`config.mk`:
```
export PLATFORM = ihp-sg13g2
export DESIGN_NAME = intra_net_tile_sched
export DESIGN_NICKNAME = d
export VERILOG_FILES = /design/src/rtl/intra_net_tile_sched.sv
export SDC_FILE = /design/constraint.sdc
export NUM_CORES = 1
export LEC_CHECK = 0
export BUFFER_PORTS_ARGS = -buffer_cell sg13g2_buf_2
export CAP_MARGIN = 15
export CORE_AREA = 18 18 189 107
export DETAILED_ROUTE_END_ITERATION = 10
export DIE_AREA = 0 0 207 125
export PLACE_DENSITY_LB_ADDON = 0.15
export SLEW_MARGIN = 20
export SYNTH_ARGS = -nofsm -noshare
export SYNTH_HDL_FRONTEND = slang
export SYNTH_SLANG_ARGS = --single-unit
```
`constraint.sdc`:
```
create_clock -name clk -period 1.6 [get_ports clk]
set_input_delay 0.16 -clock clk [delete_from_list [all_inputs] [get_ports clk]]
set_output_delay 0.16 -clock clk [all_outputs]
set_load 0.02 [all_outputs]
```
`src/rtl/intra_net_tile_sched.sv`:
```
// Tile sequencer for the intra-net transpose/relayout unit: accepts a job, issues one start per tile, advances bases.
// Optional per-tile watchdog enabled by defining INTRA_SCHED_TIMEOUT_EN.
module intra_net_tile_sched #(
    parameter int COL_DIM        = 16,
    parameter int ADDR_WIDTH     = 10,
    parameter int TILE_CNT_WIDTH = 8,
    parameter int TIMEOUT_CYCLES = 1024
) (
    input  logic                        clk,
    input  logic                        reset,
    input  logic                        cmd_valid,
    output logic                        cmd_ready,
    input  logic [$clog2(COL_DIM):0]    cmd_A,
    input  logic [$clog2(COL_DIM):0]    cmd_B,
    input  logic [ADDR_WIDTH-1:0]       cmd_O_base,
    input  logic [ADDR_WIDTH-1:0]       cmd_A_base,
    input  logic [ADDR_WIDTH-1:0]       cmd_O_stride,
    input  logic [ADDR_WIDTH-1:0]       cmd_A_stride,
    input  logic [TILE_CNT_WIDTH-1:0]   cmd_tiles,
    output logic                        net_start,
    output logic [$clog2(COL_DIM):0]    net_A,
    output logic [$clog2(COL_DIM):0]    net_B,
    output logic [ADDR_WIDTH-1:0]       net_O_base_addr,
    output logic [ADDR_WIDTH-1:0]       net_A_base_addr,
    input  logic                        net_end,
    output logic                        busy,
    output logic [TILE_CNT_WIDTH-1:0]   tile_idx,
    output logic                        done,
    output logic                        err
);

    localparam int DIM_W = $clog2(COL_DIM) + 1;
    localparam logic [DIM_W-1:0] MAX_DIM = DIM_W'(COL_DIM);

    localparam logic [2:0] IDLE  = 3'd0;
    localparam logic [2:0] ISSUE = 3'd1;
    localparam logic [2:0] WAIT  = 3'd2;
    localparam logic [2:0] NEXT  = 3'd3;
    localparam logic [2:0] DONE  = 3'd4;

    logic [2:0]                state;
    logic [ADDR_WIDTH-1:0]     o_stride;
    logic [ADDR_WIDTH-1:0]     a_stride;
    logic [TILE_CNT_WIDTH-1:0] tiles;
    logic                      err_r;
    logic                      dim_bad;
    logic                      last_tile;

`ifdef INTRA_SCHED_TIMEOUT_EN
    localparam int TO_W = $clog2(TIMEOUT_CYCLES + 1);
    localparam logic [TO_W-1:0] TO_LIMIT = TO_W'(TIMEOUT_CYCLES - 1);
    logic [TO_W-1:0] wait_cnt;
`endif

    assign dim_bad   = (cmd_A == '0) || (cmd_A > MAX_DIM) || (cmd_B == '0) || (cmd_B > MAX_DIM);
    assign last_tile = (tile_idx == tiles - TILE_CNT_WIDTH'(1));

    assign cmd_ready = (state == IDLE);
    assign net_start = (state == ISSUE);
    assign busy      = (state != IDLE);
    assign done      = (state == DONE);
    assign err       = done && err_r;

    // Config registers only move on accept or in NEXT, so the unit sees stable values for a whole tile.
    always_ff @(posedge clk) begin
        if (reset) begin
            state           <= IDLE;
            net_A           <= '0;
            net_B           <= '0;
            net_O_base_addr <= '0;
            net_A_base_addr <= '0;
            o_stride        <= '0;
            a_stride        <= '0;
            tiles           <= '0;
            tile_idx        <= '0;
            err_r           <= 1'b0;
`ifdef INTRA_SCHED_TIMEOUT_EN
            wait_cnt        <= '0;
`endif
        end else begin
            case (state)
                IDLE: begin
                    if (cmd_valid) begin
                        net_A           <= cmd_A;
                        net_B           <= cmd_B;
                        net_O_base_addr <= cmd_O_base;
                        net_A_base_addr <= cmd_A_base;
                        o_stride        <= cmd_O_stride;
                        a_stride        <= cmd_A_stride;
                        tiles           <= cmd_tiles;
                        tile_idx        <= '0;
                        err_r           <= dim_bad;
                        if (dim_bad || cmd_tiles == '0) begin
                            state <= DONE;
                        end else begin
                            state <= ISSUE;
                        end
                    end
                end
                ISSUE: begin
                    state <= WAIT;
`ifdef INTRA_SCHED_TIMEOUT_EN
                    wait_cnt <= '0;
`endif
                end
                WAIT: begin
                    // A real end pulse wins over a watchdog expiry landing in the same cycle.
                    if (net_end) begin
                        state <= last_tile ? DONE : NEXT;
`ifdef INTRA_SCHED_TIMEOUT_EN
                    end else if (wait_cnt == TO_LIMIT) begin
                        err_r <= 1'b1;
                        state <= DONE;
                    end else begin
                        wait_cnt <= wait_cnt + TO_W'(1);
`endif
                    end
                end
                NEXT: begin
                    net_O_base_addr <= net_O_base_addr + o_stride;
                    net_A_base_addr <= net_A_base_addr + a_stride;
                    tile_idx        <= tile_idx + TILE_CNT_WIDTH'(1);
                    state           <= ISSUE;
                end
                DONE: begin
                    state <= IDLE;
                end
                default: begin
                    state <= IDLE;
                end
            endcase
        end
    end

endmodule

```
Yosys cells after proc, flatten, opt, wreduce, memory -nomap -nowiden
Index checks and enable logic that the tools add are counted.

Add/sub/neg operators: 4. Order comparisons: 2. Equal/unequal tests: 7. Multiplexer cells: 11. Reduce and logical (&&, ||, !) cells: 14.

Operator list (number): $pmux W10 S2 (2); $add A10 B10 Y10 (2); $mux W10 (2); $pmux W8 S2 (1); $mux W3 (4); $pmux W3 S4 (1); $gt A5 B5 Y1 const B (2); $logic_not A5 Y1 (2); $add A8 B1 Y8 const B (1); $eq A8 B8 Y1 (1); $logic_not A8 Y1 (1); $mux W8 (1); $sub A8 B1 Y8 const B (1); $eq A3 B2 Y1 const B (2); $reduce_and A2 Y1 (3); $logic_or A1 B1 Y1 (4); $ne A2 B2 Y1 const B (2); $eq A3 B1 Y1 const B (1); $eq A3 B3 Y1 const B (1); $logic_not A3 Y1 (1); $reduce_bool A3 Y1 (1); $reduce_bool A2 Y1 (1); $logic_and A1 B1 Y1 (1).

Register bits: 70. Input port bits: 62. Logic and storage cells: 48.

Longest topological paths before layout
Gate-level depths: netlist of run 1.

Depth after elaboration: 8. Gate-level depth with buffers: 9. Gate-level depth less buffers: 7.

Worst setup path before layout of run 1
No wires, ideal clock.

Path type: flip-flop to flip-flop. Start: register net_O_base_addr[2]. End: register net_O_base_addr[6]. Setup time: 0.117 ns. Arrival: 1.204 ns. Data required time: 1.483 ns. Path slack: 0.279 ns. Stages on the path, launching flop included: 8. Buffers on the path: 0. Clock period less this slack: 1.321 ns. Cells stage by stage: dfrbpq_1 or2_2 and2_2 a221oi_1 nor2_2 a221oi_1 xnor2_1 a21o_1.

Cells in the longest elaborated chain, start to end: 2.

Ends and longest elaborated chain: start, declared (RTL line 23) `output logic [ADDR_WIDTH-1:0] net_O_base_addr,`; start signal, assigned (RTL line 86) `net_O_base_addr <= cmd_O_base;`; start signal, assigned (RTL line 120) `net_O_base_addr <= net_O_base_addr + o_stride;`; $add A10 B10 Y10 (RTL line 120); $pmux W10 S2 (RTL line 81) `case (state)`.

No other way between the ends. A chain may end at the register's enable or synchronous reset.

Worst setup path in the final report of run 1
Start: register o_stride[1]. End: register net_O_base_addr[6].

Cells in the longest elaborated chain, start to end: 2.

Ends and longest elaborated chain: start, declared (RTL line 42) `logic [ADDR_WIDTH-1:0] o_stride;`; start signal, assigned (RTL line 88) `o_stride <= cmd_O_stride;`; $add A10 B10 Y10 (RTL line 120); $pmux W10 S2 (RTL line 81).

No other way between the ends.

==> results.sh, run 1 <==
export IMPL_status="finished, violations left"
export IMPL_violations="fanout limit"
export IMPL_swShare_pct=21.4
export IMPL_end_kind="flop"
export IMPL_ys_top_cells_by_area="dfrbpq_1 43%, nand2_1 9.2%, a21oi_1 8.2%"
export IMPL_postCtsHoldBufs=0
export IMPL_synth_area_um2=8040
export IMPL_drc=0
export IMPL_num_vias=4478
export IMPL_leakage_nw=338
export IMPL_grt_pass1_vias=4396
export IMPL_ys_ff_latch=70
export IMPL_p_int_mw=4.37
export IMPL_drv_fanout=1
export IMPL_clockRootBuffer="buf_8"
export IMPL_synth_avg_cell_area_um2=14.3
export IMPL_clk_pin_slew_ns=0.03
export IMPL_reg2reg_depth=8
export IMPL_yosysMostFrequentCell="nand2_1"
export IMPL_pwr_share_comb_pct=13.4
export IMPL_post_synth_top_area_fraction_pct=42.7
export IMPL_finalSetupViolCount=0
export IMPL_ys_types=35
export IMPL_arrival_ns=1.67
export IMPL_worstMarginPinSlew_ns=0.318
export IMPL_drt_wl_total_um=18500
export IMPL_reg2reg_to="net_O_base_addr[6]"
export IMPL_hpwl_um=14800
export IMPL_fin_cells=766
export IMPL_wl_per_cell_um=24.1
export IMPL_finClkSkew_ns=0.00577
export IMPL_slew_viol_final=0
export IMPL_ant_nets=0
export IMPL_clkPwrFrac_pct=38.6
export IMPL_wirelength_metal2_um=9630
export IMPL_synth_top_area_cell="dfrbpq_1"
export IMPL_min_to="o_stride[0]"
export IMPL_cts_htree_levels=4
export IMPL_synthCells=563
export IMPL_num_rows=23
export IMPL_die_w_um=207
export IMPL_hold_path_class="primary input to flop"
export IMPL_holdPathStages=3
export IMPL_rr_startpoint="o_stride[1]"
export IMPL_cp_max_fo=5
export IMPL_gp_congestion=0.492
export IMPL_yosys_warnings=1
export IMPL_die_y_um=125
export IMPL_synth_top_flop_cell="dfrbpq_1"
export IMPL_p_sw_mw=1.19
export IMPL_dieArea_um2=25900
export IMPL_cp_required_ns=1.78
export IMPL_start_util_pct=54.2
export IMPL_final_area_um2=10200
export IMPL_top_layer="Metal4"
export IMPL_utilization_pct=69.0
export IMPL_grt_max_degree=17
export IMPL_insertion_delay_ns=0.29
export IMPL_grt_overflow_total=0
export IMPL_hold_violations=0
export IMPL_power_density_nw_per_um2=544
export IMPL_ir_worst_vdd_v=0.00805
export IMPL_setup_tns_ns=0
export IMPL_max_slew_margin_pct=87.3
export IMPL_reg2reg_slack_ns=0.11
export IMPL_antennaDiodeCount=0
export IMPL_max_freq_ghz=0.670
export IMPL_cts_tree="built"
export IMPL_dp_cells=736
export IMPL_yosys_top_cells_count="102 x nand2_1, 73 x a21oi_1, 70 x dfrbpq_1, 38 x nor2_1, 26 x o21ai_1"
export IMPL_portBuffers=104
export IMPL_fillers=780
export IMPL_drive_above_1_share_pct=17.6
export IMPL_wl_metal4_um=465
export IMPL_hold_start="cmd_O_stride[0]"
export IMPL_coreArea_um2=14800
export IMPL_wl_metal3_um=8370
export IMPL_grt_total_usage_pct=9.59
export IMPL_multi_input_area_um2=4070
export IMPL_io_pins=105
export IMPL_grt_pass1_wl_um=28700
export IMPL_min_period_over_period_pct=93.3
export IMPL_drtIter0Drc=289
export IMPL_antenna_found_initial=0
export IMPL_seq_power_share_pct=48.0
export IMPL_fin_crit_ns=1.49
export IMPL_placed_area_um2=9390
export IMPL_area_growth_syn_to_layout_pct=27.3
export IMPL_via_per_inst=5.85
export IMPL_holdWs_ns=0.0349
export IMPL_drtPass1Iterations=4
export IMPL_clk_path_buf_depth=2
export IMPL_yosysSeqAreaShare_pct=42.7
export IMPL_worst_setup_path_type="flop to flop"
export IMPL_regArea_um2=3430
export IMPL_maxCapViolCount=0
export IMPL_cts_buffers=17
export IMPL_tap_cell_count=0
export IMPL_start_kind="flop"
export IMPL_rsz0062_at_grt="no"
export IMPL_nNetsFinal=820
export IMPL_cts_sinks=70
kinds of logic after synthesis:
family / synth area share, %
AND/OR/NAND/NOR: 27.6
XOR/XNOR: 5.42
other: 0.0903
flip-flops: 42.7
multiplexers: 1.13
buffers and inverters: 6.68
AO/OA/AOI/OAI: 16.4
metrics by stage:
step / setup slack, ns / total power [mW]
floorplan: 0.279 / 3.16
global placement: 0.198 / 3.40
detailed placement: 0.144 / 3.42
CTS: 0.120 / 5.57
global route: 0.0138 / 5.75
finish: 0.107 / 5.56
critical path: stages, from the launching register on:
cell and delay, ns:
dfrbpq_1 0.22, a22oi_1 0.11, o21ai_1 0.10, buf_1 0.13, a221oi_1 0.22, nor2_2 0.14, a221oi_1 0.19, xnor2_1 0.14
a21o_1 0.13
layout make-up:
class | instances | area share, %
clock buffer | 17 | 7.33
tie | 70 | 4.97
sequential | 70 | 33.5
multi-input combinational | 425 | 39.8
timing repair buffer | 153 | 12.7
inverter | 21 | 1.12
clock inverter | 10 | 0.532
per-layer routing:
layer,global-route usage [%],up-vias
Metal5,0,-
Metal4,0.104,0
Metal3,15.7,106
Metal2,23.4,2061
Metal1,-,2311
repair_timing:
| action | in CTS | in global routing |
|---|---|---|
| resized for setup | 0 | 1 |
| endpoints found under the setup margin | 0 | 2 |
| setup buffers | 0 | 3 |
sequential cells by signal (all words and copies together), names as in the netlist:
name and cells:
err_r 1, tiles 8, o_stride 10, tile_idx 8, net_A 5, net_O_base_addr 10, net_A_base_addr 10, net_B 5
state 3, a_stride 10
worst max-delay path by stage:
stage                     slack (ns)            endpoint  cells past startpoint               start
after floorplan                 0.28  net_O_base_addr[6]                      7  net_O_base_addr[2]
after global routing            0.01  net_O_base_addr[9]                      9  net_O_base_addr[0]
final                           0.11  net_O_base_addr[6]                      8         o_stride[1]
after detailed placement        0.14  net_O_base_addr[6]                      8         o_stride[1]
after CTS                       0.12  net_O_base_addr[6]                      8         o_stride[1]
after global placement          0.20  net_O_base_addr[6]                      8         o_stride[1]
power groups by stage:
stage	sequential (mW)	clock, mW	combinational (mW)
floorplan	2.68	0	0.479
global route	2.69	2.24	0.825
detailed placement	2.69	0	0.731
finish	2.67	2.15	0.744
global placement	2.68	0	0.717
CTS	2.67	2.17	0.737
cells in the final DEF (no fill, tap or decap), types with 22 or more instances in the layout:
| cell type | synthesis | layout |
|---|---|---|
| inv_1 | 21 | 31 |
| buf_2 | 17 | 106 |
| nor2_1 | 38 | 38 |
| buf_1 | 21 | 47 |
| nor3_1 | 23 | 22 |
| nand2_1 | 102 | 102 |
| dfrbpq_1 | 70 | 70 |
| tiehi | 1 | 70 |
| o21ai_1 | 26 | 26 |
| a21oi_1 | 73 | 73 |
Power figures use the tool's default switching activity.
==> run 2, diff against run 1 <==
==> constraint.sdc (replaced) <==
create_clock -name clk -period 1.55 [get_ports clk]
set_input_delay 0.155 -clock clk [delete_from_list [all_inputs] [get_ports clk]]
set_output_delay 0.155 -clock clk [all_outputs]
set_load 0.02 [all_outputs]
==> run 2 against run 1 <==
  * The run still ends with fanout limit unresolved
  * Combinational power grew 5.0%
  * Utilization up 0.33 points
  * Critical path depth is 1 higher
  * Die area unchanged
==> results.sh, run 2 (synthesis gave the netlist of run 1 again) <==
export IMPL_status="finished, violations left"
export IMPL_violations="fanout limit"
export IMPL_postCtsHoldBufs=0
export IMPL_wl_per_cell_um=23.9
export IMPL_placed_area_um2=9410
export IMPL_finClkSkew_ns=0.00534
export IMPL_cp_max_fo=5
export IMPL_grt_pass1_wl_um=28900
export IMPL_hold_violations=0
export IMPL_die_w_um=207
export IMPL_die_y_um=125
export IMPL_slowest_delay_ns=0.22
export IMPL_grt_total_usage_pct=9.64
export IMPL_cp_slowest_cell="dfrbpq_1"
export IMPL_clockRootBuffer="buf_8"
export IMPL_via_per_inst=5.78
export IMPL_drv_fanout=1
export IMPL_slew_viol_final=0
export IMPL_max_slew_margin_pct=86.7
export IMPL_grt_pass1_vias=4438
export IMPL_tap_cell_count=0
export IMPL_finalSetupViolCount=0
export IMPL_nNetsFinal=826
export IMPL_max_freq_ghz=0.691
export IMPL_final_common_cell="buf_2"
export IMPL_maxCapViolCount=0
export IMPL_drt_wl_total_um=18500
export IMPL_fin_ws_ns=0.102
export IMPL_dp_slack_ns=0.0296
export IMPL_drtIter0Drc=352
export IMPL_insertion_delay_ns=0.30
export IMPL_drive_above_1_share_pct=17.9
export IMPL_cts_buffers=17
export IMPL_start_kind="flop"
export IMPL_cts_htree_levels=4
export IMPL_num_vias=4463
export IMPL_start_util_pct=54.2
export IMPL_cts_sinks=70
export IMPL_hold_path_class="primary input to flop"
export IMPL_gp_congestion=0.502
export IMPL_hpwl_um=15000
export IMPL_arrival_ns=1.62
export IMPL_area_growth_syn_to_layout_pct=27.9
export IMPL_dieArea_um2=25900
export IMPL_cts_tree="built"
export IMPL_num_rows=23
export IMPL_coreArea_um2=14800
export IMPL_clk_path_buf_depth=2
export IMPL_ant_nets=0
export IMPL_leakage_nw=342
export IMPL_io_pins=105
export IMPL_worstMarginPinSlew_ns=0.334
export IMPL_path_cells="a22oi_1, o21ai_1, buf_2, a221oi_1, buf_2, nor3_2, a221oi_1, xnor2_1, a21o_1"
export IMPL_worst_setup_path_type="flop to flop"
export IMPL_grt_overflow_total=0
export IMPL_min_period_over_period_pct=93.4
export IMPL_antenna_found_initial=0
export IMPL_final_area_um2=10300
export IMPL_drtPass1Iterations=4
export IMPL_ir_worst_vdd_v=0.0107
export IMPL_end_kind="flop"
export IMPL_drc=0
export IMPL_fin_crit_ns=1.45
export IMPL_antennaDiodeCount=0
export IMPL_clk_pin_slew_ns=0.03
export IMPL_final_cell_mix="109 x buf_2, 102 x nand2_1, 73 x a21oi_1"
export IMPL_portBuffers=104
export IMPL_power_density_nw_per_um2=559
export IMPL_cp_required_ns=1.73
export IMPL_grt_max_degree=17
[run 2: cell count changes in the layout (fill, tap and decap cells not counted), sizes merged]
cell / change
buf: +6
[run 2: stage by stage]
step           hold slack (ns)  utilization, %  total power [mW]  cells  setup TNS, ns
5_1_grt                 0.0106            69.4              5.96    772       -0.00547
6_report                0.0278            69.4              5.75    772              0
3_5_place_dp             0.289            63.6              3.54    739              0
3_3_place_gp             0.287            63.6              3.51    739              0
4_1_cts                 0.0120            69.0              5.76    766              0
2_1_floorplan            0.261               -              3.27    632              0
[run 2: timing repair]
action	in CTS	in global routing
gates resized for setup	0	2
setup buffers	0	6
setup endpoints to repair	0	6
[run 2: final cells by class]
| type | count | area [um2] |
|---|---|---|
| clock buffers | 17 | 749 |
| clock inverters | 10 | 54.4 |
| fillers | 734 | 4540 |
| inverters | 21 | 114 |
| multi-input cells | 425 | 4070 |
| flip-flops and latches | 70 | 3430 |
| tie cells | 70 | 508 |
| repair buffers | 159 | 1350 |
[run 2: power breakdown]
| group | total, mW | internal (mW) | switching [mW] |
|---|---|---|---|
| logic | 0.781 | 0.310 | 0.470 |
| registers | 2.76 | 2.64 | 0.112 |
| clock network | 2.21 | 1.56 | 0.649 |
[run 2: final timing paths]
path                         to            start  cells past startpoint  slack (ns)
min reg2reg            net_B[1]         net_B[1]                      2        0.29
max          net_O_base_addr[6]      o_stride[1]                      9        0.10
max reg2reg  net_O_base_addr[6]      o_stride[1]                      9        0.10
min                 a_stride[8]  cmd_A_stride[8]                      3        0.03
[run 2: metal layers]
metal,wire (um),GRT usage (%)
Metal3,8260,15.7
Metal5,20,0
Metal2,9740,23.6
Metal4,452,0.0519
[run 2: worst max-delay path, delay by kind of cell (launching register included)]
family | cells | cell delay (ns)
flops | 1 | 0.22
xor+xnor | 1 | 0.14
simple gates | 1 | 0.05
compound gates | 5 | 0.68
buf+inv | 2 | 0.24
==> run 3, diff against run 2 <==
--- a/config.mk
+++ b/config.mk
@@ -10,6 +10,7 @@
 export CORE_AREA = 18 18 189 107
 export DETAILED_ROUTE_END_ITERATION = 10
 export DIE_AREA = 0 0 207 125
+export HOLD_SLACK_MARGIN = 0.15
 export PLACE_DENSITY_LB_ADDON = 0.15
 export SLEW_MARGIN = 20
 export SYNTH_ARGS = -nofsm -noshare
==> run 3 against run 2 <==
  * The flow still finishes with violations (fanout limit)
  * Cell area increased by 8.4%
  * Maximum frequency about the same
  * Hold slack improved by 0.14 ns
  * Combinational power increased by 10%
  * Register-to-register slack about the same
  * Critical path depth unchanged
  * Sequential power about the same
  * Clock power about the same
  * Critical endpoint unchanged
  * Largest power group unchanged
==> results.sh, run 3 (synthesis gave the netlist of run 1 again) <==
export IMPL_min_period_over_period_pct=93.4
export IMPL_cts_tree="built"
export IMPL_tap_cell_count=0
export IMPL_portBuffers=104
export IMPL_slowest_delay_ns=0.22
export IMPL_area_growth_syn_to_layout_pct=38.7
export IMPL_hpwl_um=15000
export IMPL_cp_required_ns=1.73
export IMPL_die_w_um=207
export IMPL_fin_ws_ns=0.102
export IMPL_slew_viol_final=0
export IMPL_finalSetupViolCount=0
export IMPL_drive_above_1_share_pct=16.7
export IMPL_final_common_cell="buf_2"
export IMPL_max_slew_margin_pct=86.7
export IMPL_dp_slack_ns=0.0296
export IMPL_status="finished, violations left"
export IMPL_grt_total_usage_pct=10.1
export IMPL_final_area_um2=11100
export IMPL_antenna_found_initial=0
export IMPL_arrival_ns=1.62
export IMPL_clockRootBuffer="buf_8"
export IMPL_clk_path_buf_depth=2
export IMPL_crit_start="o_stride[1]"
export IMPL_ant_nets=0
export IMPL_cp_depth=9
export IMPL_worstMarginPinSlew_ns=0.334
export IMPL_antennaDiodeCount=0
export IMPL_reg2reg_slack_ns=0.10
export IMPL_max_freq_ghz=0.690
export IMPL_clk_pin_slew_ns=0.03
export IMPL_violations="fanout limit"
export IMPL_fin_crit_ns=1.45
export IMPL_drt_wl_total_um=19200
export IMPL_cp_endpoint="net_O_base_addr[6]"
export IMPL_nNetsFinal=879
export IMPL_grt_pass1_wl_um=30300
export IMPL_cts_sinks=70
export IMPL_leakage_nw=309
export IMPL_via_per_inst=5.68
export IMPL_start_kind="flop"
export IMPL_final_cell_mix="109 x buf_2, 102 x nand2_1, 73 x a21oi_1"
export IMPL_grt_pass1_vias=4677
export IMPL_coreArea_um2=14800
export IMPL_ir_worst_vdd_v=0.0117
export IMPL_rr_startpoint="o_stride[1]"
export IMPL_fin_total_pwr_mw=5.83
export IMPL_worst_setup_path_type="flop to flop"
export IMPL_maxCapViolCount=0
export IMPL_power_density_nw_per_um2=523
export IMPL_io_pins=105
export IMPL_hold_violations=0
export IMPL_dieArea_um2=25900
export IMPL_gp_congestion=0.502
export IMPL_fillers=660
export IMPL_die_y_um=125
export IMPL_reg2reg_to="net_O_base_addr[6]"
export IMPL_hold_path_class="primary input to flop"
export IMPL_cp_slowest_cell="dfrbpq_1"
export IMPL_reg2reg_depth=9
export IMPL_insertion_delay_ns=0.30
export IMPL_cts_buffers=17
export IMPL_grt_max_degree=17
export IMPL_num_vias=4682
export IMPL_wl_per_cell_um=23.2
export IMPL_placed_area_um2=9410
export IMPL_end_kind="flop"
export IMPL_drc=0
export IMPL_finClkSkew_ns=0.00607
export IMPL_start_util_pct=54.2
export IMPL_cts_htree_levels=4
export IMPL_cp_num_buf_inv=2
export IMPL_path_cells="a22oi_1, o21ai_1, buf_2, a221oi_1, buf_2, nor3_2, a221oi_1, xnor2_1, a21o_1"
export IMPL_hold_start="cmd_A_base[8]"
export IMPL_drv_fanout=1
export IMPL_cp_max_fo=5
export IMPL_drtPass1Iterations=4
export IMPL_grt_overflow_total=0
export IMPL_drtIter0Drc=340
export IMPL_cpLargestDelayFamily="compound AO/OA/AOI/OAI gates"
export IMPL_num_rows=23
[run 3: cell count changes in the layout (fill, tap and decap cells not counted)]
cell           before  now
dlygate4sd3_1       0   53
[run 3: layer usage]
metal	wire [um]	global-route usage [%]	up-vias	share of wire, %
Metal4	571	0.0519	8	3.0
Metal2	10200	25.3	2100	53
Metal1	-	-	2424	-
Metal3	8380	16.0	150	44
Metal5	34	0	-	0.18
[run 3: where the power goes]
part | switching [mW] | internal [mW]
sequential | 0.113 | 2.64
clock | 0.643 | 1.56
combinational | 0.482 | 0.382
total | 1.24 | 4.59
[run 3: what timing repair did]
| action | 4_1_cts | 5_1_grt |
|---|---|---|
| setup buffers | 0 | 6 |
| endpoints found under the hold margin | 53 | 0 |
| hold buffers | 53 | 0 |
| endpoints found under the setup margin | 0 | 6 |
| gates resized for setup | 0 | 2 |
[run 3: layout make-up]
cell class	instances	area [um2]	area share (%)
Clock buffer	17	749	6.73
Clock inverter	10	54.4	0.489
Inverter	21	114	1.03
Multi-Input combinational cell	425	4070	36.5
Sequential cell	70	3430	30.8
Tie cell	70	508	4.56
Timing Repair Buffer	212	2220	19.9
[run 3: how the worst min path moves through the flow]
stage,endpoint,cells past startpoint
4_1_cts,state[1],4
3_3_place_gp,net_B[1],2
5_1_grt,net_A_base_addr[8],4
3_5_place_dp,net_B[1],2
6_report,net_A_base_addr[8],4
2_1_floorplan,a_stride[0],2
[run 3: stage by stage]
step	hold WS (ns)	util (%)	TNS [ns]	cells
5_1_grt	0.166	75.2	-0.00547	825
4_1_cts	0.152	74.8	0	819
2_1_floorplan	0.261	-	0	632
3_3_place_gp	0.287	63.6	0	739
6_report	0.166	75.2	0	825
3_5_place_dp	0.289	63.6	0	739
[run 3: worst reg2reg max path, stage by stage (launching register included)]
cell and delay (ns):
dfrbpq_1 0.22, a22oi_1 0.11, o21ai_1 0.11, buf_2 0.12, a221oi_1 0.14, buf_2 0.12
nor3_2 0.05, a221oi_1 0.20, xnor2_1 0.14, a21o_1 0.12
